$ cat config.mk
export PLATFORM = asap7
export DESIGN_NAME = one_of_n_arb6_ctrl
export DESIGN_NICKNAME = d
export VERILOG_FILES = /design/src/rtl/one_of_n_arb6_ctrl.sv
export SDC_FILE = /design/constraint.sdc
export NUM_CORES = 1
export LEC_CHECK = 0
export ABC_AREA = 1
export BUFFER_PORTS_ARGS = -buffer_cell BUFx2_ASAP7_75t_R
export CORE_MARGIN = 1.2
export CORE_UTILIZATION = 24
export CORNER = WC
export DETAILED_ROUTE_END_ITERATION = 16
export SLEW_MARGIN = 40
export SYNTH_ARGS = -nofsm -noshare
export SYNTH_HDL_FRONTEND = slang
export SYNTH_SLANG_ARGS = --single-unit
$ cat constraint.sdc
# times in ps, capacitances in fF
create_clock -name clk -period 620 [get_ports clk]
set_input_delay 124 -clock clk [delete_from_list [all_inputs] [get_ports clk]]
set_output_delay 124 -clock clk [all_outputs]
set_load 3 [all_outputs]
$ cat src/rtl/one_of_n_arb6_ctrl.sv
// Round-robin packet arbiter for a 6:1 output mux.
// A grant is taken on a packet head and held until the tail transfers, so packets never
// interleave on the mux output. On a tail the next grant is chosen in the same cycle, so
// back-to-back packets go out without a bubble. While no grant is held, sel carries the
// null code and the mux outputs zero.
module one_of_n_arb6_ctrl (
  input  logic       clk,
  input  logic       rst_n,
  input  logic [5:0] req,
  input  logic [5:0] last,
  input  logic       out_ready,
  output logic [2:0] sel,
  output logic       out_valid,
  output logic [5:0] pop,
  output logic       err_drop
);

  localparam int unsigned NIn      = 6;
  localparam logic [2:0]  SEL_NULL = 3'd7;

  typedef enum logic {
    StIdle,
    StBusy
  } state_e;

  state_e     r_state;
  logic [2:0] r_sel;
  logic       r_valid;
  logic [2:0] r_rr_ptr;
  logic       r_err;

  state_e     w_state;
  logic [2:0] w_sel;
  logic       w_valid;
  logic [2:0] w_rr_ptr;
  logic       w_err;

  logic [5:0] w_grant_oh;   // one-hot of the held grant, zero when idle
  logic       w_g_req;
  logic       w_g_last;
  logic [2:0] w_g_next;     // (g + 1) mod 6
  logic [5:0] w_mask;       // requests with the current grant excluded
  logic [2:0] w_pick_idle;
  logic [2:0] w_pick_rearb;

  // Index following g in the ring 0..5.
  function automatic logic [2:0] inc6(input logic [2:0] g);
    return (g >= 3'd5) ? 3'd0 : g + 3'd1;
  endfunction

  // First set bit of mask scanning ptr, ptr+1, .., wrapping mod 6; SEL_NULL if none.
  // Scanning downwards lets the earliest position in ring order overwrite later ones.
  function automatic logic [2:0] pick(input logic [5:0] mask, input logic [2:0] ptr);
    logic [3:0] idx;
    logic [2:0] res;
    res = SEL_NULL;
    for (int k = int'(NIn) - 1; k >= 0; k--) begin
      idx = {1'b0, ptr} + 4'(k);
      if (idx >= 4'(NIn)) begin
        idx = idx - 4'(NIn);
      end
      if (mask[idx[2:0]]) begin
        res = idx[2:0];
      end
    end
    return res;
  endfunction

  // Decode the held grant and precompute both arbitration candidates.
  always_comb begin
    w_grant_oh = '0;
    for (int i = 0; i < int'(NIn); i++) begin
      w_grant_oh[i] = (r_state == StBusy) && (r_sel == 3'(i));
    end
    w_g_req      = |(req & w_grant_oh);
    w_g_last     = |(last & w_grant_oh);
    w_g_next     = inc6(r_sel);
    w_mask       = req & ~w_grant_oh;
    w_pick_idle  = pick(req, r_rr_ptr);
    w_pick_rearb = pick(w_mask, w_g_next);
  end

  // Next-state: grant on head, hold through the packet, re-arbitrate on tail or on a drop.
  always_comb begin
    w_state  = r_state;
    w_sel    = r_sel;
    w_valid  = r_valid;
    w_rr_ptr = r_rr_ptr;
    w_err    = r_err;
    unique case (r_state)
      StIdle: begin
        if (|req) begin
          w_sel   = w_pick_idle;
          w_valid = 1'b1;
          w_state = StBusy;
        end
      end
      StBusy: begin
        // A dropped request ends the packet like a tail, but is flagged as an error.
        if (!w_g_req || (out_ready && w_g_last)) begin
          if (!w_g_req) begin
            w_err = 1'b1;
          end
          w_rr_ptr = w_g_next;
          if (|w_mask) begin
            w_sel = w_pick_rearb;
          end else begin
            w_sel   = SEL_NULL;
            w_valid = 1'b0;
            w_state = StIdle;
          end
        end
      end
      default: begin
        w_state = StIdle;
        w_sel   = SEL_NULL;
        w_valid = 1'b0;
      end
    endcase
  end

  // State registers with synchronous active-low reset.
  always_ff @(posedge clk) begin
    if (!rst_n) begin
      r_state  <= StIdle;
      r_sel    <= SEL_NULL;
      r_valid  <= 1'b0;
      r_rr_ptr <= 3'd0;
      r_err    <= 1'b0;
    end else begin
      r_state  <= w_state;
      r_sel    <= w_sel;
      r_valid  <= w_valid;
      r_rr_ptr <= w_rr_ptr;
      r_err    <= w_err;
    end
  end

  // Pop only the granted buffer, and only on an accepted flit it actually presents.
  always_comb begin
    pop = '0;
    if (r_valid && out_ready) begin
      pop = w_grant_oh & req;
    end
  end

  assign sel       = r_sel;
  assign out_valid = r_valid;
  assign err_drop  = r_err;

endmodule

==> results_dict.tcl, run 1 <==
set metrics [dict create \
    status "completed" \
    post-layout-total-power_mw 0.197 \
    wl_m2_microns 287 \
    ant_nets 0 \
    clock.fmax_mhz 1780 \
    first_iter_violations 56 \
    hold_start "err_drop" \
    cts_tree "built" \
    p_leak_nw 355 \
    clkLatencyLatePin_ps 68 \
    slew_headroom_pct 46.7 \
    globalRouteOverflowTotal 0 \
    rr_endpoint "sel[1]" \
    cts_buffer_depth 2 \
    drive_gt1_share_pct 25.4 \
    finalClockSkew_ps 3.15 \
    die_area_sq_um 188 \
    hold_end "err_drop" \
    grt_pass1_wl_mm 1.14 \
    r2r_setup_slack_ps 63 \
    wl_m3_microns 337 \
    fin_crit_ps 561 \
    dp_hpwl_microns 598 \
    cp_num_buf_inv 3 \
    rsz0062_at_grt "no" \
    worstMarginPinSlew_ps 171 \
    area_delta_synth_final_pct 12.5 \
    final_area_sq_um 34.7 \
    synth-simple-area-share_pct 41.8 \
    synth-async-reset-ratio_pct 0 \
    worstPathCellList "BUFx2 > INVx2 > NOR2x1 > AND3x1 > AND3x1 > BUFx2" \
    globalplace.congestion 0.552 \
    clock_sinks 9 \
    std_cell_rows 41 \
    cts-buffers-inserted 3 \
    vias 2503 \
    final_common_cell "NAND2x1" \
    clock-root-buffer "BUFx4" \
    setup_tns_ps 0 \
    core_area_sq_um 125 \
    fin_crit_sh_pct 90.5 \
    synth_comb_area_leader "simple AND/OR/NAND/NOR gates" \
    critPathArrivalTime_ps 437 \
    synth_area_leaders "NAND2x1 (16%), AOI21x1 (14%), OAI21x1 (13%), DFFHQNx1 (8.5%), NOR2x1 (8.2%)" \
    syn_area_sq_um 30.8 \
    hold_viol_final 0 \
    cp_slowest_stage_delay_ps 92 \
    drt_pass1_iterations 3 \
    diodes 0 \
    placed_area_sq_um 34.1 \
    r2r-start "r_state" \
    crit_required_ps 496 \
    viasPerCell 6.00 \
    ios 26 \
    slowest_stage "DFFHQNx1" \
    synthDistinctLibCells 30 \
    ys_ff_latch 9 \
    grt_max_degree 10 \
    maxCapViolations 0 \
    fill_cells 599 \
    synthFlopType "DFFHQNx1" \
    layout_common_cells "NAND2x1 (55), INVx1 (44), AOI21x1 (37)" \
    cts_hold_buf 0 \
    wl_microns 679 \
    grt_pass1_vias 2407 \
    port_buffers 25 \
    die_w_microns 13.7 \
    post-cts-setup-buffers 0 \
    power_density_nw_per_um2 5680 \
    utilization_pct 27.7 \
    crit_type "flop to primary output" \
    synth_seq_area_share_pct 8.52 \
    synth-xor-area-share_pct 0 \
    yosysTopAreaCellShare_pct 15.6 \
    crit_fanout 9 \
    worst_ir_drop_vdd_uv 1470 \
    syn_inst 311 \
    ff2ff_path_depth 11 \
    synth_adder_area_share_pct 0 \
    cts_resized 0 \
    syn_nets 326 \
    crit_family "buffers and inverters" \
    hold_depth 2 \
    nets 351 \
    m4_length_microns 51 \
    finalSetupViolations 0 \
    die_h_microns 13.7 \
    grt_usage_pct 4.41 \
    fin_cells 417 \
    synth_top_area_cell "NAND2x1" \
    start_util_pct 24.7 \
    synth_compound_area_share_pct 36.5 \
    ys_warn_count 1 \
    syn_avg_cell_area_sq_um 0.0991 \
    clk_pin_slew_ps 22 \
    critPathLaunchType "flop" \
    placedCellCount 413 \
    hold_class "flop to flop" \
    drc 0 \
    end_kind "primary output" \
    wire_per_inst_microns 1.63 \
    htree_levels 1 \
    drv_slew 0 \
]
-- metrics by stage --
| stage | hold WS, ps | setup slack (ps) |
|---|---|---|
| detailed placement | 102 | 64.2 |
| CTS | 102 | 61.4 |
| finish | 102 | 58.7 |
| global placement | 103 | 65.4 |
| floorplan | 106 | 135 |
| global route | 104 | 42.7 |
-- worst max path at each step --
stage,from,to,depth (start not counted)
floorplan,sel[2],sel[1],13
global placement,r_state,sel[1],11
detailed placement,r_state,sel[1],11
CTS,sel[1],pop[5],6
global route,sel[2],sel[1],11
finish,sel[1],pop[5],6
-- layout make-up --
class | instances | area, sq um | area share [%]
clock buffer | 4 | 0.510 | 1.47
inverter | 55 | 2.67 | 7.70
multi-input combinational | 235 | 24.1 | 69.6
sequential | 9 | 2.62 | 7.57
tap | 82 | 2.39 | 6.90
timing repair buffer | 32 | 2.33 | 6.73
-- power breakdown --
part	leakage [nW]	switching, mW	internal [mW]	total (mW)
registers	27.2	0.00658	0.0181	0.0247
logic	318	0.0988	0.0560	0.155
clock network	9.19	0.00525	0.0120	0.0173
-- registers in the layout, summed over array words and instances (netlist names) --
register / count
err_drop: 1
out_valid: 1
r_rr_ptr: 3
r_state: 1
sel: 3
-- worst reg2reg max path, stage delays in order, from the launching register on --
cell,delay [ps]
DFFHQNx1,148
NOR2x1,85
AND3x1,50
OR3x1,53
NOR2x1,25
AND2x4,34
INVx2,13
NAND2x2,33
NOR2x2,31
INVx3,23
OAI21x1,21
OAI21x1,20
-- routing by layer --
layer | share of wire (%) | up-vias | GRT usage [%]
M7 | 0 | - | 0
M6 | 0 | 0 | 0
M5 | 0.29 | 0 | 0.171
M4 | 7.5 | 3 | 1.61
M3 | 50 | 95 | 8.95
M2 | 42 | 1355 | 10.5
M1 | - | 1050 | -
-- Yosys cell counts, types with 2 or more instances --
cell / count
NOR2x2: 5
INVx3: 2
AOI21x1: 37
NAND3x1: 4
INVx2: 7
OR3x1: 5
BUFx2: 3
AND2x2: 14
AOI211x1: 2
AND3x1: 17
INVx1: 44
DFFHQNx1: 9
NAND2x1: 55
OA211x2: 3
OA21x2: 12
BUFx3: 2
BUFx6f: 6
NOR2x1: 29
AO21x1: 9
OAI21x1: 35
NAND2x2: 2
-- cells by family (layout without fill, tap and decap cells) --
family,after synthesis,after routing
simple gates,136,136
buf+inv,67,91
flops,9,9
compound gates,99,99
No activity file was read; power rests on OpenSTA's default activity.
==> inputs of run 2 (changes only) <==
--- a/config.mk
+++ b/config.mk
@@ -8,9 +8,10 @@
 export ABC_AREA = 1
 export BUFFER_PORTS_ARGS = -buffer_cell BUFx2_ASAP7_75t_R
 export CORE_MARGIN = 1.2
-export CORE_UTILIZATION = 24
+export CORE_UTILIZATION = 60
 export CORNER = WC
 export DETAILED_ROUTE_END_ITERATION = 16
+export PLACE_DENSITY = 0.83
 export SLEW_MARGIN = 40
 export SYNTH_ARGS = -nofsm -noshare
 export SYNTH_HDL_FRONTEND = slang
==> constraint.sdc (replaced) <==
# times in ps, capacitances in fF
create_clock -name clk -period 640 [get_ports clk]
set_input_delay 128 -clock clk [delete_from_list [all_inputs] [get_ports clk]]
set_output_delay 128 -clock clk [all_outputs]
set_load 3 [all_outputs]
==> run 2 against run 1 <==
  * Routed wire length down 8.0%
  * Combinational power hardly changed
  * Flip-flop and latch count unchanged
  * Clock skew grew 1.2 ps
  * Utilization grew 42 points
  * Critical path type unchanged
  * Critical endpoint is now pop[0]
  * Largest cell class unchanged
==> results_dict.tcl, run 2 (synthesis results as in run 1) <==
set metrics [dict create \
    status "completed" \
    die_area_sq_um 91.5 \
    finalSetupViolations 0 \
    clock_sinks 9 \
    hold_slack_ps 101 \
    drc 0 \
    wl_microns 625 \
    post-place-ws_ps 89.5 \
    vias 2555 \
    first_iter_violations 18 \
    placedCellCount 381 \
    area_delta_synth_final_pct 8.80 \
    power_density_nw_per_um2 5500 \
    critPathLaunchType "flop" \
    grt_max_degree 14 \
    hold_viol_final 0 \
    clock.fmax_mhz 1800 \
    post-cts-setup-buffers 0 \
    clkLatencyLatePin_ps 57 \
    crit_required_ps 512 \
    rsz0062_at_grt "no" \
    drive_gt1_share_pct 25.4 \
    cts-buffers-inserted 3 \
    r2r-start "sel[0]" \
    cts_buffer_depth 2 \
    viasPerCell 6.64 \
    diodes 0 \
    crit_type "flop to primary output" \
    cts_hold_buf 0 \
    p_leak_nw 350 \
    port_buffers 25 \
    grt_pass1_wl_mm 1.05 \
    crit_fanout 8 \
    utilization_pct 70.2 \
    cts_resized 0 \
    die_w_microns 9.57 \
    setup_tns_ps 0 \
    fin_crit_ps 557 \
    worst_ir_drop_vdd_uv 1070 \
    final_common_cell "NAND2x1" \
    setup_slack_ps 83.4 \
    ios 26 \
    grt_pass1_vias 2358 \
    start_util_pct 64.5 \
    fin_cells 385 \
    globalplace.congestion 0.551 \
    clock-root-buffer "BUFx2" \
    die_h_microns 9.57 \
    hold_class "flop to flop" \
    cts_tree "built" \
    clk_pin_slew_ps 30 \
    grt_usage_pct 8.72 \
    critPathArrivalTime_ps 429 \
    std_cell_rows 25 \
    finalClockSkew_ps 4.37 \
    nets 351 \
    worstMarginPinSlew_ps 177 \
    end_kind "primary output" \
    drv_slew 0 \
    maxCapViolations 0 \
    htree_levels 1 \
    slew_headroom_pct 44.8 \
    core_area_sq_um 47.7 \
    crit_start "sel[2]" \
    drt_pass1_iterations 2 \
    fin_crit_sh_pct 87.0 \
    ant_nets 0 \
    hold_start "err_drop" \
    dp_hpwl_microns 551 \
    globalRouteOverflowTotal 0 \
    wire_per_inst_microns 1.62 \
    layout_common_cells "NAND2x1 (55), INVx1 (44), AOI21x1 (37)" \
]
run 2: changes by cell type in the layout (fill, tap and decap cells not counted):
cell | before | now
BUFx2 | 32 | 35
BUFx3 | 0 | 1
BUFx10 | 1 | 0
BUFx4 | 3 | 0
run 2: power by group:
group          switching (mW)  internal (mW)
clock network         0.00463        0.00491
registers             0.00560         0.0175
logic                  0.0970         0.0543
total                   0.107         0.0767
run 2: metrics by stage:
| stage | total power, mW | cell area [sq um] |
|---|---|---|
| 2_1_floorplan | 0.162 | 30.8 |
| 6_report | 0.184 | 33.5 |
| 3_5_place_dp | 0.174 | 33.2 |
| 3_3_place_gp | 0.173 | 33.2 |
| 4_1_cts | 0.184 | 33.5 |
| 5_1_grt | 0.193 | 33.5 |
run 2: per-layer routing:
layer	up-vias	global-route usage [%]	wire, microns
M7	-	0	0
M6	0	0	0
M5	0	0.997	9
M4	13	1.96	68
M3	143	18.6	321
M2	1349	20.0	226
M1	1050	-	-
run 2: path summary, 6_finish.rpt:
check / depth (start not counted) / end / slack, ps
setup / recovery: 5 / pop[0] / 83
hold / removal: 2 / err_drop / 101
setup reg to reg: 10 / sel[0] / 85
hold reg to reg: 2 / err_drop / 101
run 2: final cells by class:
| cell class | instances | area [sq um] |
|---|---|---|
| clock buffer | 4 | 0.292 |
| fill | 279 | 14.2 |
| inverter | 55 | 2.67 |
| multi-input combinational | 235 | 24.1 |
| sequential | 9 | 2.62 |
| tap | 50 | 1.46 |
| timing repair buffer | 32 | 2.35 |
run 2: worst max-delay path, stage by stage, from the launching register on:
cell      delay (ps)
DFFHQNx1         114
BUFx2             72
AND2x2            59
AND3x1            49
AND3x1            38
BUFx2             36
==> inputs of run 3 (changes only) <==
--- a/config.mk
+++ b/config.mk
@@ -5,7 +5,6 @@
 export SDC_FILE = /design/constraint.sdc
 export NUM_CORES = 1
 export LEC_CHECK = 0
-export ABC_AREA = 1
 export BUFFER_PORTS_ARGS = -buffer_cell BUFx2_ASAP7_75t_R
 export CORE_MARGIN = 1.2
 export CORE_UTILIZATION = 60
==> run 3 against run 2 <==
  * Clock power down 3.2%
  * Critical path depth unchanged
  * First-iteration DRC count rose to 3.9 times the previous value
  * Register-to-register slack worse by 13 ps
  * Critical endpoint unchanged
  * Maximum frequency down 5.1%
==> results_dict.tcl, run 3 <==
set metrics [dict create \
    status "completed" \
    synthFlopType "DFFHQNx1" \
    globalRouteOverflowTotal 0 \
    post-place-ws_ps 72.5 \
    cts_tree "built" \
    syn_area_sq_um 29.1 \
    grt_usage_pct 9.16 \
    ys_ff_latch 9 \
    ys_warn_count 1 \
    start_util_pct 62.3 \
    diodes 0 \
    wire_per_inst_microns 2.02 \
    yosysTopAreaCellShare_pct 9.03 \
    p_leak_nw 346 \
    hold_start "err_drop" \
    crit_start "sel[2]" \
    fin_crit_ps 586 \
    grt_max_degree 21 \
    clkLatencyLatePin_ps 56 \
    port_buffers 25 \
    synth_common_cells "AND2x2 (28), AO21x1 (19), AND3x1 (18), OA21x2 (18), NAND2x1 (17)" \
    clock_sinks 9 \
    nets 296 \
    crit_fanout 13 \
    finalSetupViolations 0 \
    cts_resized 0 \
    synthDistinctLibCells 44 \
    maxCapViolations 0 \
    hold_depth 1 \
    clock-root-buffer "BUFx2" \
    clock.fmax_mhz 1710 \
    clk_pin_slew_ps 26 \
    post-cts-setup-buffers 0 \
    crit_required_ps 512 \
    hold_viol_final 0 \
    synth_area_leaders "DFFHQNx1 (9.0%), AND2x2 (8.4%), OA21x2 (6.3%), AO21x1 (5.7%), AO221x1 (5.5%)" \
    globalplace.congestion 0.520 \
    synth_seq_area_share_pct 9.03 \
    drt_pass1_iterations 4 \
    worst_ir_drop_vdd_uv 1220 \
    die_area_sq_um 87.6 \
    fill_cells 279 \
    synth_most_common_cell "AND2x2" \
    hold_class "flop to flop" \
    cts_buffer_depth 2 \
    cts-buffers-inserted 3 \
    setup_tns_ps 0 \
    r2r-start "sel[2]" \
    grt_pass1_vias 2304 \
    synth_top_area_cell "DFFHQNx1" \
    die_w_microns 9.36 \
    ff2ff_path_depth 8 \
    std_cell_rows 25 \
    area_delta_synth_final_pct 6.57 \
    drc 0 \
    grt_pass1_wl_mm 1.07 \
    setup_slack_ps 53.6 \
    rsz0062_at_grt "no" \
    slew_headroom_pct 45.8 \
    synth-async-reset-ratio_pct 0 \
    drv_slew 0 \
    die_h_microns 9.36 \
    first_iter_violations 71 \
    crit_type "flop to primary output" \
    worstMarginPinSlew_ps 173 \
    syn_inst 263 \
    end_kind "primary output" \
    vias 2657 \
    ant_nets 0 \
    critPathLaunchType "flop" \
    final_common_cell "BUFx2" \
    post-layout-total-power_mw 0.137 \
    syn_avg_cell_area_sq_um 0.110 \
    critPathArrivalTime_ps 458 \
    syn_nets 278 \
    cts_hold_buf 0 \
    drive_gt1_share_pct 43.9 \
    htree_levels 1 \
    layout_common_cells "BUFx2 (40), AND2x2 (28), AO21x1 (19)" \
    power_density_nw_per_um2 4420 \
    core_area_sq_um 46.7 \
    fin_crit_sh_pct 91.6 \
    dp_hpwl_microns 519 \
    finalClockSkew_ps 3.38 \
    viasPerCell 8.05 \
    wl_microns 665 \
    ios 26 \
]
[run 3: cell count changes in the layout (fill, tap and decap cells not counted), sizes merged, moves of 6 or more]
cell,previous run,this run
AND2,15,29
AND4,1,10
AO21,9,20
AO221,0,12
AOI21,37,11
INV,55,15
NAND2,57,18
NOR2,34,8
OA21,12,18
OA211,3,11
OAI21,35,7
OR2,0,8
[run 3: through the flow]
step                      util (%)  hold WS [ps]  instances  cell area, sq um
after floorplan                  -          76.4        263              29.1
after global placement        65.8          85.2        326              30.7
after detailed placement      65.8          82.0        326              30.7
after CTS                     66.4          81.9        330              31.0
after global routing          66.4          87.0        330              31.0
final                         66.4          82.4        330              31.0
[run 3: critical path: stages, from the launching register on]
cell,delay [ps]
DFFHQNx1,150
BUFx2,78
AND2x2,50
AND3x1,50
AND2x2,35
BUFx2,35
[run 3: power breakdown]
group / switching (mW) / total [mW] / internal (mW)
Combinational: 0.0576 / 0.108 / 0.0498
Clock: 0.00432 / 0.00923 / 0.00491
Sequential: 0.00332 / 0.0200 / 0.0166
Total: 0.0652 / 0.137 / 0.0713
[run 3: metal layers]
layer	share of wire (%)	routed length, microns	track usage (%)
M2	37	247	22.9
M3	47	312	17.6
M4	15	97	2.14
M5	1.1	7	1.31
M6	0	0	0
M7	0	0	0
[run 3: final cells by class]
class / instances / area [sq um] / area share (%)
clock buffers: 4 / 0.292 / 0.942
inverters: 15 / 0.729 / 2.35
multi-input cells: 215 / 23.2 / 74.8
flip-flops and latches: 9 / 2.62 / 8.47
well taps: 50 / 1.46 / 4.71
repair buffers: 37 / 2.71 / 8.76
[run 3: path summary, 6_finish.rpt]
kind	slack, ps	to
min	82	err_drop
max	54	pop[0]
max reg2reg	72	sel[0]
min reg2reg	82	err_drop
[run 3: logic make-up (layout without fill, tap and decap cells)]
logic type,after synthesis,in the layout,synth area share (%)
DFF,9,9,9.03
buffers and inverters,39,56,11.3
xor gates and xnor gates,3,3,1.66
AOI/OAI and AO/OA,102,102,42.5
and+or+nand+nor,110,110,35.5
